<file path="config.mk">
export PLATFORM = asap7
export DESIGN_NAME = serial_adder_ctrl
export DESIGN_NICKNAME = d
export VERILOG_FILES = /design/src/rtl/serial_adder_ctrl.sv
export SDC_FILE = /design/constraint.sdc
export NUM_CORES = 1
export LEC_CHECK = 0
export ABC_CLOCK_PERIOD_IN_PS = 465
export BUFFER_PORTS_ARGS = -buffer_cell BUFx2_ASAP7_75t_R
export CORE_ASPECT_RATIO = 1.2
export CORE_MARGIN = 1.5
export CORE_UTILIZATION = 60
export CORNER = WC
export CTS_BUF_LIST = BUFx4_ASAP7_75t_R BUFx8_ASAP7_75t_R
export CTS_CLUSTER_DIAMETER = 40
export CTS_CLUSTER_SIZE = 16
export DETAILED_ROUTE_END_ITERATION = 6
export GPL_TIMING_DRIVEN = 0
export PLACE_DENSITY = 0.88
export SLEW_MARGIN = 20
export SYNTH_ARGS = -nofsm -noshare
export SYNTH_HDL_FRONTEND = slang
export SYNTH_SLANG_ARGS = --single-unit
export TNS_END_PERCENT = 10
</file>
<file path="constraint.sdc">
# times in ps, capacitances in fF
create_clock -name clk_i -period 465 [get_ports clk_i]
set_input_delay 23.25 -clock clk_i [delete_from_list [all_inputs] [get_ports clk_i]]
set_output_delay 23.25 -clock clk_i [all_outputs]
set_load 0.5 [all_outputs]
</file>
<file path="src/rtl/serial_adder_ctrl.sv">
// Bit-serial adder controller: a single full_adder slice is sequenced LSB-first, one bit per clock.
// Define SERIAL_ADDER_SUB_EN to add the sub_i port and a subtract mode (a_i - b_i).
`timescale 1ns/1ps

module full_adder (
   input  logic a,
   input  logic b,
   input  logic cin,
   output logic sum,
   output logic cout
);
   assign sum  = a ^ b ^ cin;
   assign cout = (a & b) | (cin & (a ^ b));
endmodule

module serial_adder_ctrl #(
   parameter  int WIDTH = 8,
   localparam int CNT_W = $clog2(WIDTH)
) (
   input  logic             clk_i,
   input  logic             rst_ni,
   input  logic             start_i,
   input  logic [WIDTH-1:0] a_i,
   input  logic [WIDTH-1:0] b_i,
   input  logic             c_i,
`ifdef SERIAL_ADDER_SUB_EN
   input  logic             sub_i,
`endif
   output logic             ready_o,
   output logic             busy_o,
   output logic [WIDTH-1:0] s_o,
   output logic             c_o,
   output logic             valid_o,
   input  logic             ack_i
);

   typedef enum logic [1:0] {IDLE, RUN, DONE} state_t;

   state_t             state, state_nxt;
   logic [WIDTH-1:0]   a_sr, b_sr, s_sr;
   logic [CNT_W-1:0]   cnt;
   logic               cy, c_q;
   logic               fa_sum, fa_cout;
   logic               accept, last_bit;
   logic [WIDTH-1:0]   b_load;
   logic               cy_load;

`ifdef SERIAL_ADDER_SUB_EN
   // Subtraction is a + ~b + 1; the carry-out then reads as "no borrow".
   assign b_load  = sub_i ? ~b_i : b_i;
   assign cy_load = sub_i ? 1'b1 : c_i;
`else
   assign b_load  = b_i;
   assign cy_load = c_i;
`endif

   full_adder u_fa (
      .a    (a_sr[0]),
      .b    (b_sr[0]),
      .cin  (cy),
      .sum  (fa_sum),
      .cout (fa_cout)
   );

   assign last_bit = (cnt == CNT_W'(WIDTH - 1));

   // NOTE: state and datapath registers use non-blocking (<=) so every flop samples pre-edge values.
   always_ff @(posedge clk_i or negedge rst_ni) begin
      if (!rst_ni) state <= IDLE;
      else         state <= state_nxt;
   end

   // NOTE: every output of this block gets a default first, so no path leaves a value unassigned (no latch).
   always_comb begin
      state_nxt = state;
      ready_o   = 1'b0;
      busy_o    = 1'b0;
      valid_o   = 1'b0;
      accept    = 1'b0;
      case (state)
         IDLE: begin
            ready_o = 1'b1;
            if (start_i) begin
               accept    = 1'b1;
               state_nxt = RUN;
            end
         end
         RUN: begin
            busy_o = 1'b1;
            if (last_bit) state_nxt = DONE;
         end
         DONE: begin
            valid_o = 1'b1;
            if (ack_i) state_nxt = IDLE;
         end
         default: state_nxt = IDLE;
      endcase
   end

   // NOTE: the whole datapath is reset so an aborted add leaves no stale sum or carry visible.
   always_ff @(posedge clk_i or negedge rst_ni) begin
      if (!rst_ni) begin
         a_sr <= '0;
         b_sr <= '0;
         s_sr <= '0;
         cy   <= 1'b0;
         c_q  <= 1'b0;
         cnt  <= '0;
      end else if (accept) begin
         a_sr <= a_i;
         b_sr <= b_load;
         cy   <= cy_load;
         s_sr <= '0;
         c_q  <= 1'b0;
         cnt  <= '0;
      end else if (state == RUN) begin
         s_sr <= {fa_sum, s_sr[WIDTH-1:1]};
         a_sr <= a_sr >> 1;
         b_sr <= b_sr >> 1;
         cy   <= fa_cout;
         cnt  <= cnt + CNT_W'(1);
         if (last_bit) c_q <= fa_cout;
      end
   end

   assign s_o = s_sr;
   assign c_o = c_q;

endmodule

</file>
* Word level (Yosys, flattened, before mapping)
Index checks and enable logic that the tools add are counted.
Operators by class: add/sub/neg operators 1, eq/ne operators 6, mux-type cells 22, bitwise operators 5, reductions and logical operators 5
Operators with widths (count):
- $mux W8 | 6
- $mux W1 | 10
- $mux W2 | 3
- $mux W3 | 2
- $ne A2 B2 Y1 const B | 3
- $pmux W2 S3 | 1
- $reduce_bool A2 Y1 | 2
- $add A3 B1 Y3 const B | 1
- $eq A3 B3 Y1 const B | 1
- $reduce_and A3 Y1 | 1
- $and A1 B1 Y1 | 2
- $eq A2 B1 Y1 const B | 1
- $eq A2 B2 Y1 const B | 1
- $logic_not A2 Y1 | 1
- $reduce_and A2 Y1 | 1
- $xor A1 B1 Y1 | 2
- $or A1 B1 Y1 | 1
Word-level totals: flip-flop bits (word level) 31, input port bits 21, output and inout port bits 12, logic and storage cells 46

* Longest topological paths before layout
Gate-level depths: netlist of run 1.
word-level depth 6, mapped depth 5, mapped depth without buffers 3

* Hierarchy
From an unflattened synthesis of run 1, not the netlist that was laid out.
Second synthesis, totals: cells, all modules 157, area, all modules 22.920 µm²
Modules (own cells, without submodules):
- serial_adder_ctrl | instances 1, cells an instance 154, area each 22.570 µm², seq. area each 11.751 µm²
- full_adder | instances 1, cells an instance 3, area each 0.350 µm², seq. area each 0.000 µm²

* Worst setup path before layout of run 1
Ideal clock, no wire load.
kind register -> register, start register state[0], end register a_sr[0], setup time 34.0 ps, arrival 270.7 ps, data required time 431.0 ps, path slack 160.2 ps, stages on the path, launching flop included 5, buffers on the path 1, period minus slack after synthesis 304.8 ps, path through DFFASRHQNx1 INVx1 OAI21x1 BUFx2 AO21x2
On the way: cells in the longest elaborated chain, start to end 3, elaborated cells between the ends (all ways) 5, classes of those cells 1 x eq/ne; 2 x mux; 2 x reduce/logical
RTL lines:
- from (decl) | RTL line 39 | state_t state, state_nxt;
- from (signal assigned) | RTL line 70 | else state <= state_nxt;
- $logic_not A2 Y1 | RTL line 80 | case (state)
- $mux W1 | RTL line 80
- $mux W8 or $reduce_bool A2 Y1 (tied branches)
- to (signal assigned) | RTL line 110 | a_sr <= a_i;
- to (signal assigned) | RTL line 118 | a_sr <= a_sr >> 1;
- to (decl) | RTL line 40 | logic [WIDTH-1:0] a_sr, b_sr, s_sr;
Parallel ways exist; a longest one is shown, timed or not. A chain may end at the register's enable or synchronous reset.

* Worst setup path in the final report of run 1
start register state[0], end output port busy_o
On the way: cells in the longest elaborated chain, start to end 2
RTL lines:
- $eq A2 B1 Y1 | RTL line 80
- $mux W1 | RTL line 80
- to (decl) | RTL line 30 | output logic busy_o,
No other way between the ends.

==> summary.txt, run 1 <==
Run status
  • Status: finished, final reports clean

Synth
  • Prevailing post-synth register cell: DFFASRHQNx1
  • Top cells by area, synth: DFFASRHQNx1 52%, AO32x1 11%, INVx1 6.0%
  • Area share of the largest cell type after synthesis: 51.7%
  • Synth top cells by count: 31 x DFFASRHQNx1, 31 x INVx1, 22 x AO32x1
  • Gate Count Post-Synth: 155
  • Post-synth ARST share: 100%
  • Seq/Total Area, Yosys: 51.7%
  • Netlist cell types: 25
  • Synthesized flop and latch total: 31
  • Synth Cell Area: 22.7 sq um
  • Yosys warns: 1
  • Top cell type by total area after synthesis: DFFASRHQNx1
  • Average size of a mapped cell: 0.147 sq um

Worst setup path
  • CP max FO: 10
  • CP Cell Sequence: INVx1 -> BUFx3 -> AND2x2 -> BUFx2
  • CP top delay family: buffers and inverters
  • CP arrival: 349 ps
  • CP max-delay cell: DFFASRHQNx1
  • Reg2reg path depth: 4
  • WP data required: 442 ps
  • CP startpoint: state[0]
  • Buf/Inv on CP: 3
  • Crit. End Element: primary output
  • Critical path depth: 4
  • Setup CP Type: reg -> out
  • CP max stage delay: 111 ps
  • Startpoint class of the critical path: flip-flop
  • Reg-to-Reg Start: state[0]

Pwr
  • Switching part of the total power: 34.1%
  • Net Switching: 0.0000957 W
  • Part of the power in registers: 36.6%
  • Clock share of power: 13.1%
  • Pwr dens: 9550 nW/um^2
  • Internal power: 0.000185 W
  • Peak supply drop: 5.17 mV
  • Logic pwr share: 50.2%
  • LEAKAGE: 277 nW

GRT
  • Grt total ovfl: 0
  • GRT Util Overall: 7.06%
  • First-pass GRT wire length: 790 microns
  • Vias in the first global route: 1738
  • Largest net degree at the start of global routing: 32

Floorplan
  • Die area: 84.0 sq um
  • Die X: 8.62 microns
  • IO Pins: 33
  • Initial core utilization: 63.1%
  • Core box area: 36.0 sq um
  • DIE HEIGHT: 9.74 microns
  • Rows: 24

Timing
  • Final Max Slew Viols: 0
  • Crit path setup slack, layout: 92.3 ps
  • Worst slew pin tran: 204 ps
  • Final setup TNS: 0 ps
  • Slew Limit Headroom: 36.4%
  • Final period util: 80.1%
  • Max Clock Freq: 2680 MHz
  • RSZ-0062 raised after global routing: no
  • Final Skew: 3.55 ps
  • Final number of hold-violating endpoints: 0
  • Setup violators final: 0
  • Clock period minus worst slack: 373 ps

Clock network
  • Cts-stage hold buffer count: 8
  • Clk buf depth: 2
  • TritonCTS Buffers: 5
  • Setup Buffers After CTS: 0
  • CTS resizes: 0
  • CTS sink count: 31
  • Worst-Skew Late Latency: 77 ps
  • CTS root buffer: BUFx4
  • H-tree depth: 2
  • CTS tree: built
  • Clock-pin slew on the worst setup and hold paths: 28 ps

Run
  • Max-cap violation count: 0

Drt
  • Drt via density: 6.20
  • M3 routed WL: 264 microns
  • M4 WL post-DR: 46 microns
  • DR vias: 1767
  • Drt first pass iters: 3
  • DR DRC count: 0
  • Total Routed Length: 483 microns
  • DRT iter0 DRCs: 58
  • Final ANT Viol Nets: 0
  • Wirelength per Cell: 1.69 microns
  • M2 Wirelength: 148 microns
  • Highest Signal Layer: M5

Worst hold path
  • HP Class: in -> reg
  • Hold path startpoint: a_i[2]
  • WHS Path Cells: 3

Place
  • Pre-CTS setup slack: 125 ps
  • GP Congestion: 0.512
  • PortBufs: 32
  • Half-perimeter wire length after placement: 361 microns

Finish
  • Area grow syn2layout: 29.4%
  • Antenna Cells: 0
  • Final #Nets: 260
  • Reg area: 11.8 sq um
  • Multi-input logic area: 7.84 sq um
  • Share of cells above drive strength 1: 38.8%
  • # fillers: 165
-- worst paths after layout --
| check | to | slack [ps] |
|---|---|---|
| worst min-delay path | a_sr[2] | 0.6 |
| worst max register to register | b_sr[6] | 120 |
| min in group asynchronous | s_o[2] | 6 |
| max in group asynchronous | a_sr[3] | 415 |
| worst min register to register | b_sr[4] | 103 |
| worst max-delay path | busy_o | 92 |
-- cell type report --
type / instances / area share [%]
well taps: 48 / 4.76
plain buffers: 19 / 5.50
flip-flops and latches: 31 / 40.0
clock buffers: 6 / 2.08
repair buffers: 46 / 11.4
inverters: 33 / 5.01
multi-input cells: 71 / 26.7
tie cells: 31 / 4.61
-- tightest hold or removal path, cell delays in order --
cell and delay (ps):
BUFx2 23, AO32x1 27, AO21x1 28
-- cells in the final DEF (no fill, tap or decap) --
cell,count
BUFx2,61
INVx1,31
DFFASRHQNx1,31
TIEHIx1,31
AO32x1,22
AO21x1,15
OA21x2,8
BUFx4,6
AND2x2,4
BUFx6f,3
AO21x2,3
AND3x1,3
INVx2,2
NOR2x1,2
OR3x1,2
AO22x1,2
AOI211x1,2
BUFx3,1
OAI21x1,1
AND3x4,1
AND4x1,1
OA211x2,1
OA22x2,1
AO31x2,1
AO221x1,1
FAx1,1
-- cells by family (layout without fill, tap and decap cells) --
logic type | after synthesis | count (layout) | share of synthesized area [%]
AO/OA/AOI/OAI | 57 | 57 | 28.0
adder cells (fa/ha/maj) | 1 | 1 | 0.898
buffers and inverters | 52 | 104 | 13.6
flip-flops | 31 | 31 | 51.7
other | 1 | 31 | 0.192
AND/OR/NAND/NOR | 13 | 13 | 5.58
-- flip-flops by register name (all words and copies together) (netlist names) --
signal / cells
c_o: 1
a_sr: 8
cy: 1
s_o: 8
cnt: 3
b_sr: 8
state: 2
-- metal layers --
layer  up-vias  track usage [%]
M7           -                0
M3         120             15.1
M5           0             3.15
M2         966             13.1
M6           0                0
M1         660                -
M4          21             2.81
-- power by group through the flow --
| stage | registers [W] | logic [W] | clock network (W) |
|---|---|---|---|
| floorplan | 0.000103 | 0.000111 | 0 |
| global placement | 0.000104 | 0.000133 | 0 |
| detailed placement | 0.000104 | 0.000138 | 0 |
| CTS | 0.000103 | 0.000140 | 0.0000367 |
| global route | 0.000104 | 0.000147 | 0.0000387 |
| finish | 0.000103 | 0.000141 | 0.0000368 |
-- stage by stage --
step	instances	power, W	instance area [sq um]	utilization, %	hold slack [ps]
2_1_floorplan	185	0.000214	24.0	-	-5.00
3_3_place_gp	265	0.000237	27.8	77.1	59.9
3_5_place_dp	265	0.000242	27.8	77.1	61.4
4_1_cts	279	0.000279	29.0	80.4	0.0204
5_1_grt	285	0.000290	29.4	81.6	-0.195
6_report	285	0.000281	29.4	81.6	0.620
Power figures use the tool's default switching activity.
==> run 2: changes to the inputs <==
--- a/config.mk
+++ b/config.mk
@@ -5,18 +5,18 @@
 export SDC_FILE = /design/constraint.sdc
 export NUM_CORES = 1
 export LEC_CHECK = 0
-export ABC_CLOCK_PERIOD_IN_PS = 465
+export ABC_CLOCK_PERIOD_IN_PS = 340
 export BUFFER_PORTS_ARGS = -buffer_cell BUFx2_ASAP7_75t_R
 export CORE_ASPECT_RATIO = 1.2
 export CORE_MARGIN = 1.5
-export CORE_UTILIZATION = 60
+export CORE_UTILIZATION = 52
 export CORNER = WC
 export CTS_BUF_LIST = BUFx4_ASAP7_75t_R BUFx8_ASAP7_75t_R
 export CTS_CLUSTER_DIAMETER = 40
 export CTS_CLUSTER_SIZE = 16
 export DETAILED_ROUTE_END_ITERATION = 6
 export GPL_TIMING_DRIVEN = 0
-export PLACE_DENSITY = 0.88
+export PLACE_DENSITY = 0.81
 export SLEW_MARGIN = 20
 export SYNTH_ARGS = -nofsm -noshare
 export SYNTH_HDL_FRONTEND = slang
==> constraint.sdc (replaced) <==
# times in ps, capacitances in fF
create_clock -name clk_i -period 340 [get_ports clk_i]
set_input_delay 17 -clock clk_i [delete_from_list [all_inputs] [get_ports clk_i]]
set_output_delay 17 -clock clk_i [all_outputs]
set_load 0.5 [all_outputs]
==> summary.txt, run 2 (same netlist as run 1, synthesis figures left out) <==
Drt
  • DR vias: 1808
  • Final ANT Viol Nets: 0
  • DR DRC count: 0
  • DRT iter0 DRCs: 67
  • Total Routed Length: 466 microns
  • Wirelength per Cell: 1.54 microns
  • Drt first pass iters: 4
  • Drt via density: 5.97

Floorplan
  • Core box area: 42.1 sq um
  • IO Pins: 33
  • Rows: 26
  • Initial core utilization: 54.0%
  • Die area: 92.5 sq um
  • DIE HEIGHT: 10.2 microns
  • Die X: 9.04 microns

Finish
  • Multi-input logic area: 7.84 sq um
  • Finished Layout Cells: 303
  • Most frequent cells in the layout: 68 x BUFx2, 31 x DFFASRHQNx1, 31 x TIEHIx1
  • Share of cells above drive strength 1: 42.6%
  • Area grow syn2layout: 36.0%
  • Fin util: 73.5%
  • Reg area: 11.8 sq um
  • Antenna Cells: 0
  • Final #Nets: 272
  • Most common cell after layout, fill and taps aside: BUFx2
  • # fillers: 227

Worst setup path
  • Worst reg2reg setup slack: 0.5 ps
  • R2R Path End: b_sr[3]
  • Reg2reg path depth: 6
  • Reg-to-Reg Start: state[0]
  • End point of the critical path: b_sr[3]
  • Crit. End Element: flip-flop
  • CP startpoint: state[0]
  • WP data required: 411 ps
  • Setup CP Type: reg -> reg
  • CP arrival: 411 ps
  • CP max FO: 10
  • Startpoint class of the critical path: flip-flop

Clock network
  • CTS tree: built
  • H-tree depth: 2
  • CTS sink count: 31
  • CTS root buffer: BUFx4
  • Worst-Skew Late Latency: 78 ps
  • TritonCTS Buffers: 5
  • Clock-pin slew on the worst setup and hold paths: 31 ps
  • Clk buf depth: 2

Timing
  • RSZ-0062 raised after global routing: yes
  • Crit path setup slack, layout: 0.479 ps
  • Final Max Slew Viols: 0
  • Setup violators final: 0
  • Clock period minus worst slack: 340 ps
  • Final number of hold-violating endpoints: 0
  • Max Clock Freq: 2950 MHz
  • Worst slew pin tran: 179 ps
  • Final Skew: 4.64 ps
  • Slew Limit Headroom: 44.1%
  • Final period util: 99.9%
  • Final setup TNS: 0 ps
  • WHS: 4.71 ps

Pwr
  • Pwr dens: 12900 nW/um^2
  • LEAKAGE: 303 nW
  • Net Switching: 0.000133 W
  • Logic pwr share: 50.0%
  • Internal power: 0.000265 W
  • Clock share of power: 14.8%
  • Switching part of the total power: 33.3%
  • Peak supply drop: 2.90 mV
  • Part of the power in registers: 35.2%

Worst hold path
  • HP Class: in -> reg
  • Hold path startpoint: start_i

Place
  • Placed instance count: 269
  • GP Congestion: 0.506
  • Pre-CTS setup slack: 7.06 ps
  • Half-perimeter wire length after placement: 323 microns
  • PortBufs: 32

Run status
  • Status: finished, final reports clean

GRT
  • First-pass GRT wire length: 771 microns
  • Vias in the first global route: 1730
  • Largest net degree at the start of global routing: 28
  • GR Util M3: 13.1%
  • M2 Track Usage GR: 14.0%
  • M4 Usage GRT: 2.55%
  • Grt total ovfl: 0
  • Most Crowded Layer GR: M2
  • GRT Util Overall: 6.58%

Run
  • Max-cap violation count: 0
==> run 2: cell count changes in the layout (fill, tap and decap cells not counted), sizes merged <==
cell,previous run,this run
BUF,71,83
INV,33,35
==> run 2: worst min path at each step <==
stage	end	slack, ps	cells past startpoint
4_1_cts	a_sr[6]	2	3
3_5_place_dp	a_sr[7]	55	2
5_1_grt	cy	2	3
6_report	a_sr[6]	5	3
3_3_place_gp	a_sr[7]	54	2
2_1_floorplan	a_sr[0]	-11	0
==> run 2: per-layer routing <==
layer	routed length (microns)	share of wire [%]
M7	0	0
M6	0	0
M5	25	5.4
M4	51	11
M3	231	50
M2	158	34
==> run 2: critical path, stage by stage, from the launching register on <==
cell and delay (ps):
DFFASRHQNx1 103, BUFx3 40, BUFx3 28, AND3x4 43
BUFx6f 34, AO32x1 46, AO21x1 36
==> run 2: timing repair <==
item	4_1_cts	5_1_grt
endpoints found under the hold margin	49	0
setup buffers	2	0
pin swaps	0	2
hold buffers	24	0
endpoints found under the setup margin	2	13
gates resized for setup	3	7
==> run 2: layout make-up <==
class | count | share of cell area (%)
Tie cell | 31 | 4.39
Inverter | 33 | 4.86
Clock inverter | 2 | 0.425
Sequential cell | 31 | 38.0
Clock buffer | 6 | 2.22
Timing Repair Buffer | 58 | 13.8
Tap cell | 52 | 4.91
Buffer | 19 | 6.04
Multi-Input combinational cell | 71 | 25.4
==> run 2: stage by stage <==
stage	cell area [sq um]	power (W)
2_1_floorplan	24.0	0.000292
3_3_place_gp	27.9	0.000326
3_5_place_dp	27.9	0.000328
4_1_cts	30.7	0.000394
5_1_grt	30.9	0.000414
6_report	30.9	0.000398
==> run 2: power by group through the flow <==
stage	combinational [W]	sequential, W	clock (W)
6_report	0.000199	0.000140	0.0000590
5_1_grt	0.000210	0.000142	0.0000622
4_1_cts	0.000195	0.000140	0.0000594
3_5_place_dp	0.000186	0.000142	0
3_3_place_gp	0.000184	0.000142	0
2_1_floorplan	0.000152	0.000140	0
==> run 3: changes to the inputs <==
--- a/config.mk
+++ b/config.mk
@@ -5,6 +5,7 @@
 export SDC_FILE = /design/constraint.sdc
 export NUM_CORES = 1
 export LEC_CHECK = 0
+export ABC_AREA = 1
 export ABC_CLOCK_PERIOD_IN_PS = 340
 export BUFFER_PORTS_ARGS = -buffer_cell BUFx2_ASAP7_75t_R
 export CORE_ASPECT_RATIO = 1.2
==> summary.txt, run 3 <==
Run status
  • Status: finished with violations
  • Failing checks: negative hold slack

Finish
  • Share of cells above drive strength 1: 41.2%
  • Area grow syn2layout: 37.4%
  • Fin util: 74.1%
  • Most frequent cells in the layout: 72 x BUFx2, 40 x NAND2x1, 31 x INVx1, 31 x DFFASRHQNx1, 31 x TIEHIx1
  • Final #Nets: 293
  • Antenna Cells: 0
  • Most common cell after layout, fill and taps aside: BUFx2

Drt
  • Wirelength per Cell: 1.34 microns
  • Final ANT Viol Nets: 0
  • DRT iter0 DRCs: 29
  • Drt first pass iters: 2
  • Drt via density: 5.31
  • Total Routed Length: 437 microns
  • DR DRC count: 0
  • DR vias: 1731

Pwr
  • LEAKAGE: 311 nW
  • Pwr dens: 12400 nW/um^2
  • Switching part of the total power: 38.1%
  • Internal power: 0.000260 W
  • Peak supply drop: 2.95 mV
  • Clock share of power: 13.4%
  • Logic pwr share: 53.1%
  • Net Switching: 0.000160 W
  • Part of the power in registers: 33.5%

Synth
  • Yosys warns: 1
  • Gate Count Post-Synth: 160
  • Post-synth ARST share: 100%
  • Most numerous cell in the Yosys netlist: NAND2x1
  • Seq/Total Area, Yosys: 47.7%
  • Synth top cells by count: 40 x NAND2x1, 31 x DFFASRHQNx1, 31 x INVx1
  • Top cells by area, synth: DFFASRHQNx1 48%, NAND2x1 14%, NAND3x1 8.5%
  • Netlist cell types: 29
  • Average size of a mapped cell: 0.154 sq um
  • Synth Cell Area: 24.6 sq um
  • Area share of the largest cell type after synthesis: 47.7%
  • Synthesized flop and latch total: 31
  • Top cell type by total area after synthesis: DFFASRHQNx1
  • Prevailing post-synth register cell: DFFASRHQNx1

Place
  • GP Congestion: 0.496
  • PortBufs: 32
  • Half-perimeter wire length after placement: 312 microns

Floorplan
  • Core box area: 45.7 sq um
  • Rows: 27
  • Initial core utilization: 53.9%
  • Die X: 9.28 microns
  • IO Pins: 33
  • Die area: 97.8 sq um
  • DIE HEIGHT: 10.5 microns

Timing
  • Final Max Slew Viols: 0
  • Worst slew pin tran: 202 ps
  • Setup violators final: 0
  • RSZ-0062 raised after global routing: yes
  • Final Skew: 4.33 ps
  • Clock period minus worst slack: 332 ps
  • Max Clock Freq: 3020 MHz
  • Final setup TNS: 0 ps
  • Final number of hold-violating endpoints: 8
  • Slew Limit Headroom: 36.7%
  • WHS: -1.52 ps
  • Final period util: 97.5%

Run
  • Max-cap violation count: 0

Worst setup path
  • Setup CP Type: reg -> out
  • Crit. End Element: primary output
  • Worst reg2reg setup slack: 15 ps
  • CP arrival: 315 ps
  • CP max FO: 10
  • Startpoint class of the critical path: flip-flop
  • Reg2reg path depth: 5
  • WP data required: 323 ps
  • R2R Path End: cnt[1]
  • CP startpoint: state[1]
  • Reg-to-Reg Start: state[0]

Clock network
  • CTS tree: built
  • CTS root buffer: BUFx4
  • H-tree depth: 2
  • Clk buf depth: 2
  • Worst-Skew Late Latency: 76 ps
  • TritonCTS Buffers: 5
  • CTS sink count: 31
  • Clock-pin slew on the worst setup and hold paths: 29 ps

Worst hold path
  • HP Class: in -> async

GRT
  • Vias in the first global route: 1790
  • GRT Util Overall: 6.00%
  • Largest net degree at the start of global routing: 32
  • First-pass GRT wire length: 756 microns
  • Grt total ovfl: 0
## run 3: changes by cell type after synthesis, sizes merged, moves of 3 or more
cell / delta
AND3: -3
OA21: -7
NAND2: +42
AND2: -3
AO32: -22
AO21: -17
AO22: +10
AOI22: +3
NAND3: +14
BUF: -12
## run 3: repair_timing
| item | CTS | global route |
|---|---|---|
| setup endpoints to repair | 23 | 4 |
| resized for setup | 1 | 5 |
| endpoints found under the hold margin | 50 | 0 |
| setup buffers | 3 | 1 |
| cloned | 0 | 0 |
| hold buffers | 38 | 0 |
| pin swaps | 2 | 0 |
## run 3: critical path: stages, from the launching register on
cell and delay (ps):
DFFASRHQNx1 94, BUFx6f 40, INVx3 17, NOR2x2 21, BUFx6f 34, BUFx2 30
## run 3: worst max-delay path by stage
stage,endpoint,slack [ps],cells past startpoint
6_report,busy_o,8,5
5_1_grt,busy_o,-2,5
4_1_cts,busy_o,2,5
3_5_place_dp,b_sr[6],-15,6
3_3_place_gp,b_sr[2],-14,6
2_1_floorplan,cnt[1],10,5
## run 3: kinds of logic (layout without fill, tap and decap cells)
| logic type | Yosys count | count (layout) | synth area share, % |
|---|---|---|---|
| AO/OA/AOI/OAI | 20 | 20 | 11.0 |
| XOR/XNOR | 1 | 1 | 0.652 |
| adder cells (fa/ha/maj) | 1 | 1 | 0.829 |
| buffers and inverters | 41 | 123 | 10.5 |
| flip-flops | 31 | 31 | 47.7 |
| other | 1 | 31 | 0.178 |
| AND/OR/NAND/NOR | 65 | 65 | 29.1 |
## run 3: layout make-up
cell class / instances / area (sq um)
fill: 226 / 11.8
sequential: 31 / 11.8
multi-input combinational: 87 / 10.2
timing repair buffer: 74 / 5.42
inverter: 34 / 1.60
tap: 54 / 1.57
tie: 31 / 1.36
buffer: 7 / 1.11
clock buffer: 7 / 0.714
clock inverter: 1 / 0.0583
## run 3: per-stage QoR
step / instances / area [sq um] / total power [W] / hold WS (ps) / setup WS (ps)
after global placement: 276 / 29.8 / 0.000349 / 51.5 / -13.7
after global routing: 326 / 33.8 / 0.000439 / 1.67 / -2.38
after detailed placement: 276 / 29.8 / 0.000352 / 51.8 / -14.6
final: 326 / 33.8 / 0.000421 / -1.52 / 8.42
after floorplan: 190 / 25.9 / 0.000314 / -11.2 / 9.51
after CTS: 325 / 33.7 / 0.000419 / 0.303 / 2.22
## run 3: routing by layer
metal  vias up  GRT usage (%)  wire [microns]
M1         677              -               -
M2         940           11.7             156
M3          93           12.6             220
M4          21           1.94              33
M5           0           3.01              26
M6           0              0               0
M7           -              0               0
## run 3: power by group through the flow
| stage | combinational [W] | clock (W) | sequential (W) |
|---|---|---|---|
| after floorplan | 0.000173 | 0 | 0.000141 |
| after global placement | 0.000207 | 0 | 0.000142 |
| after detailed placement | 0.000209 | 0 | 0.000143 |
| after CTS | 0.000220 | 0.0000570 | 0.000141 |
| after global routing | 0.000237 | 0.0000593 | 0.000143 |
| final | 0.000223 | 0.0000564 | 0.000141 |
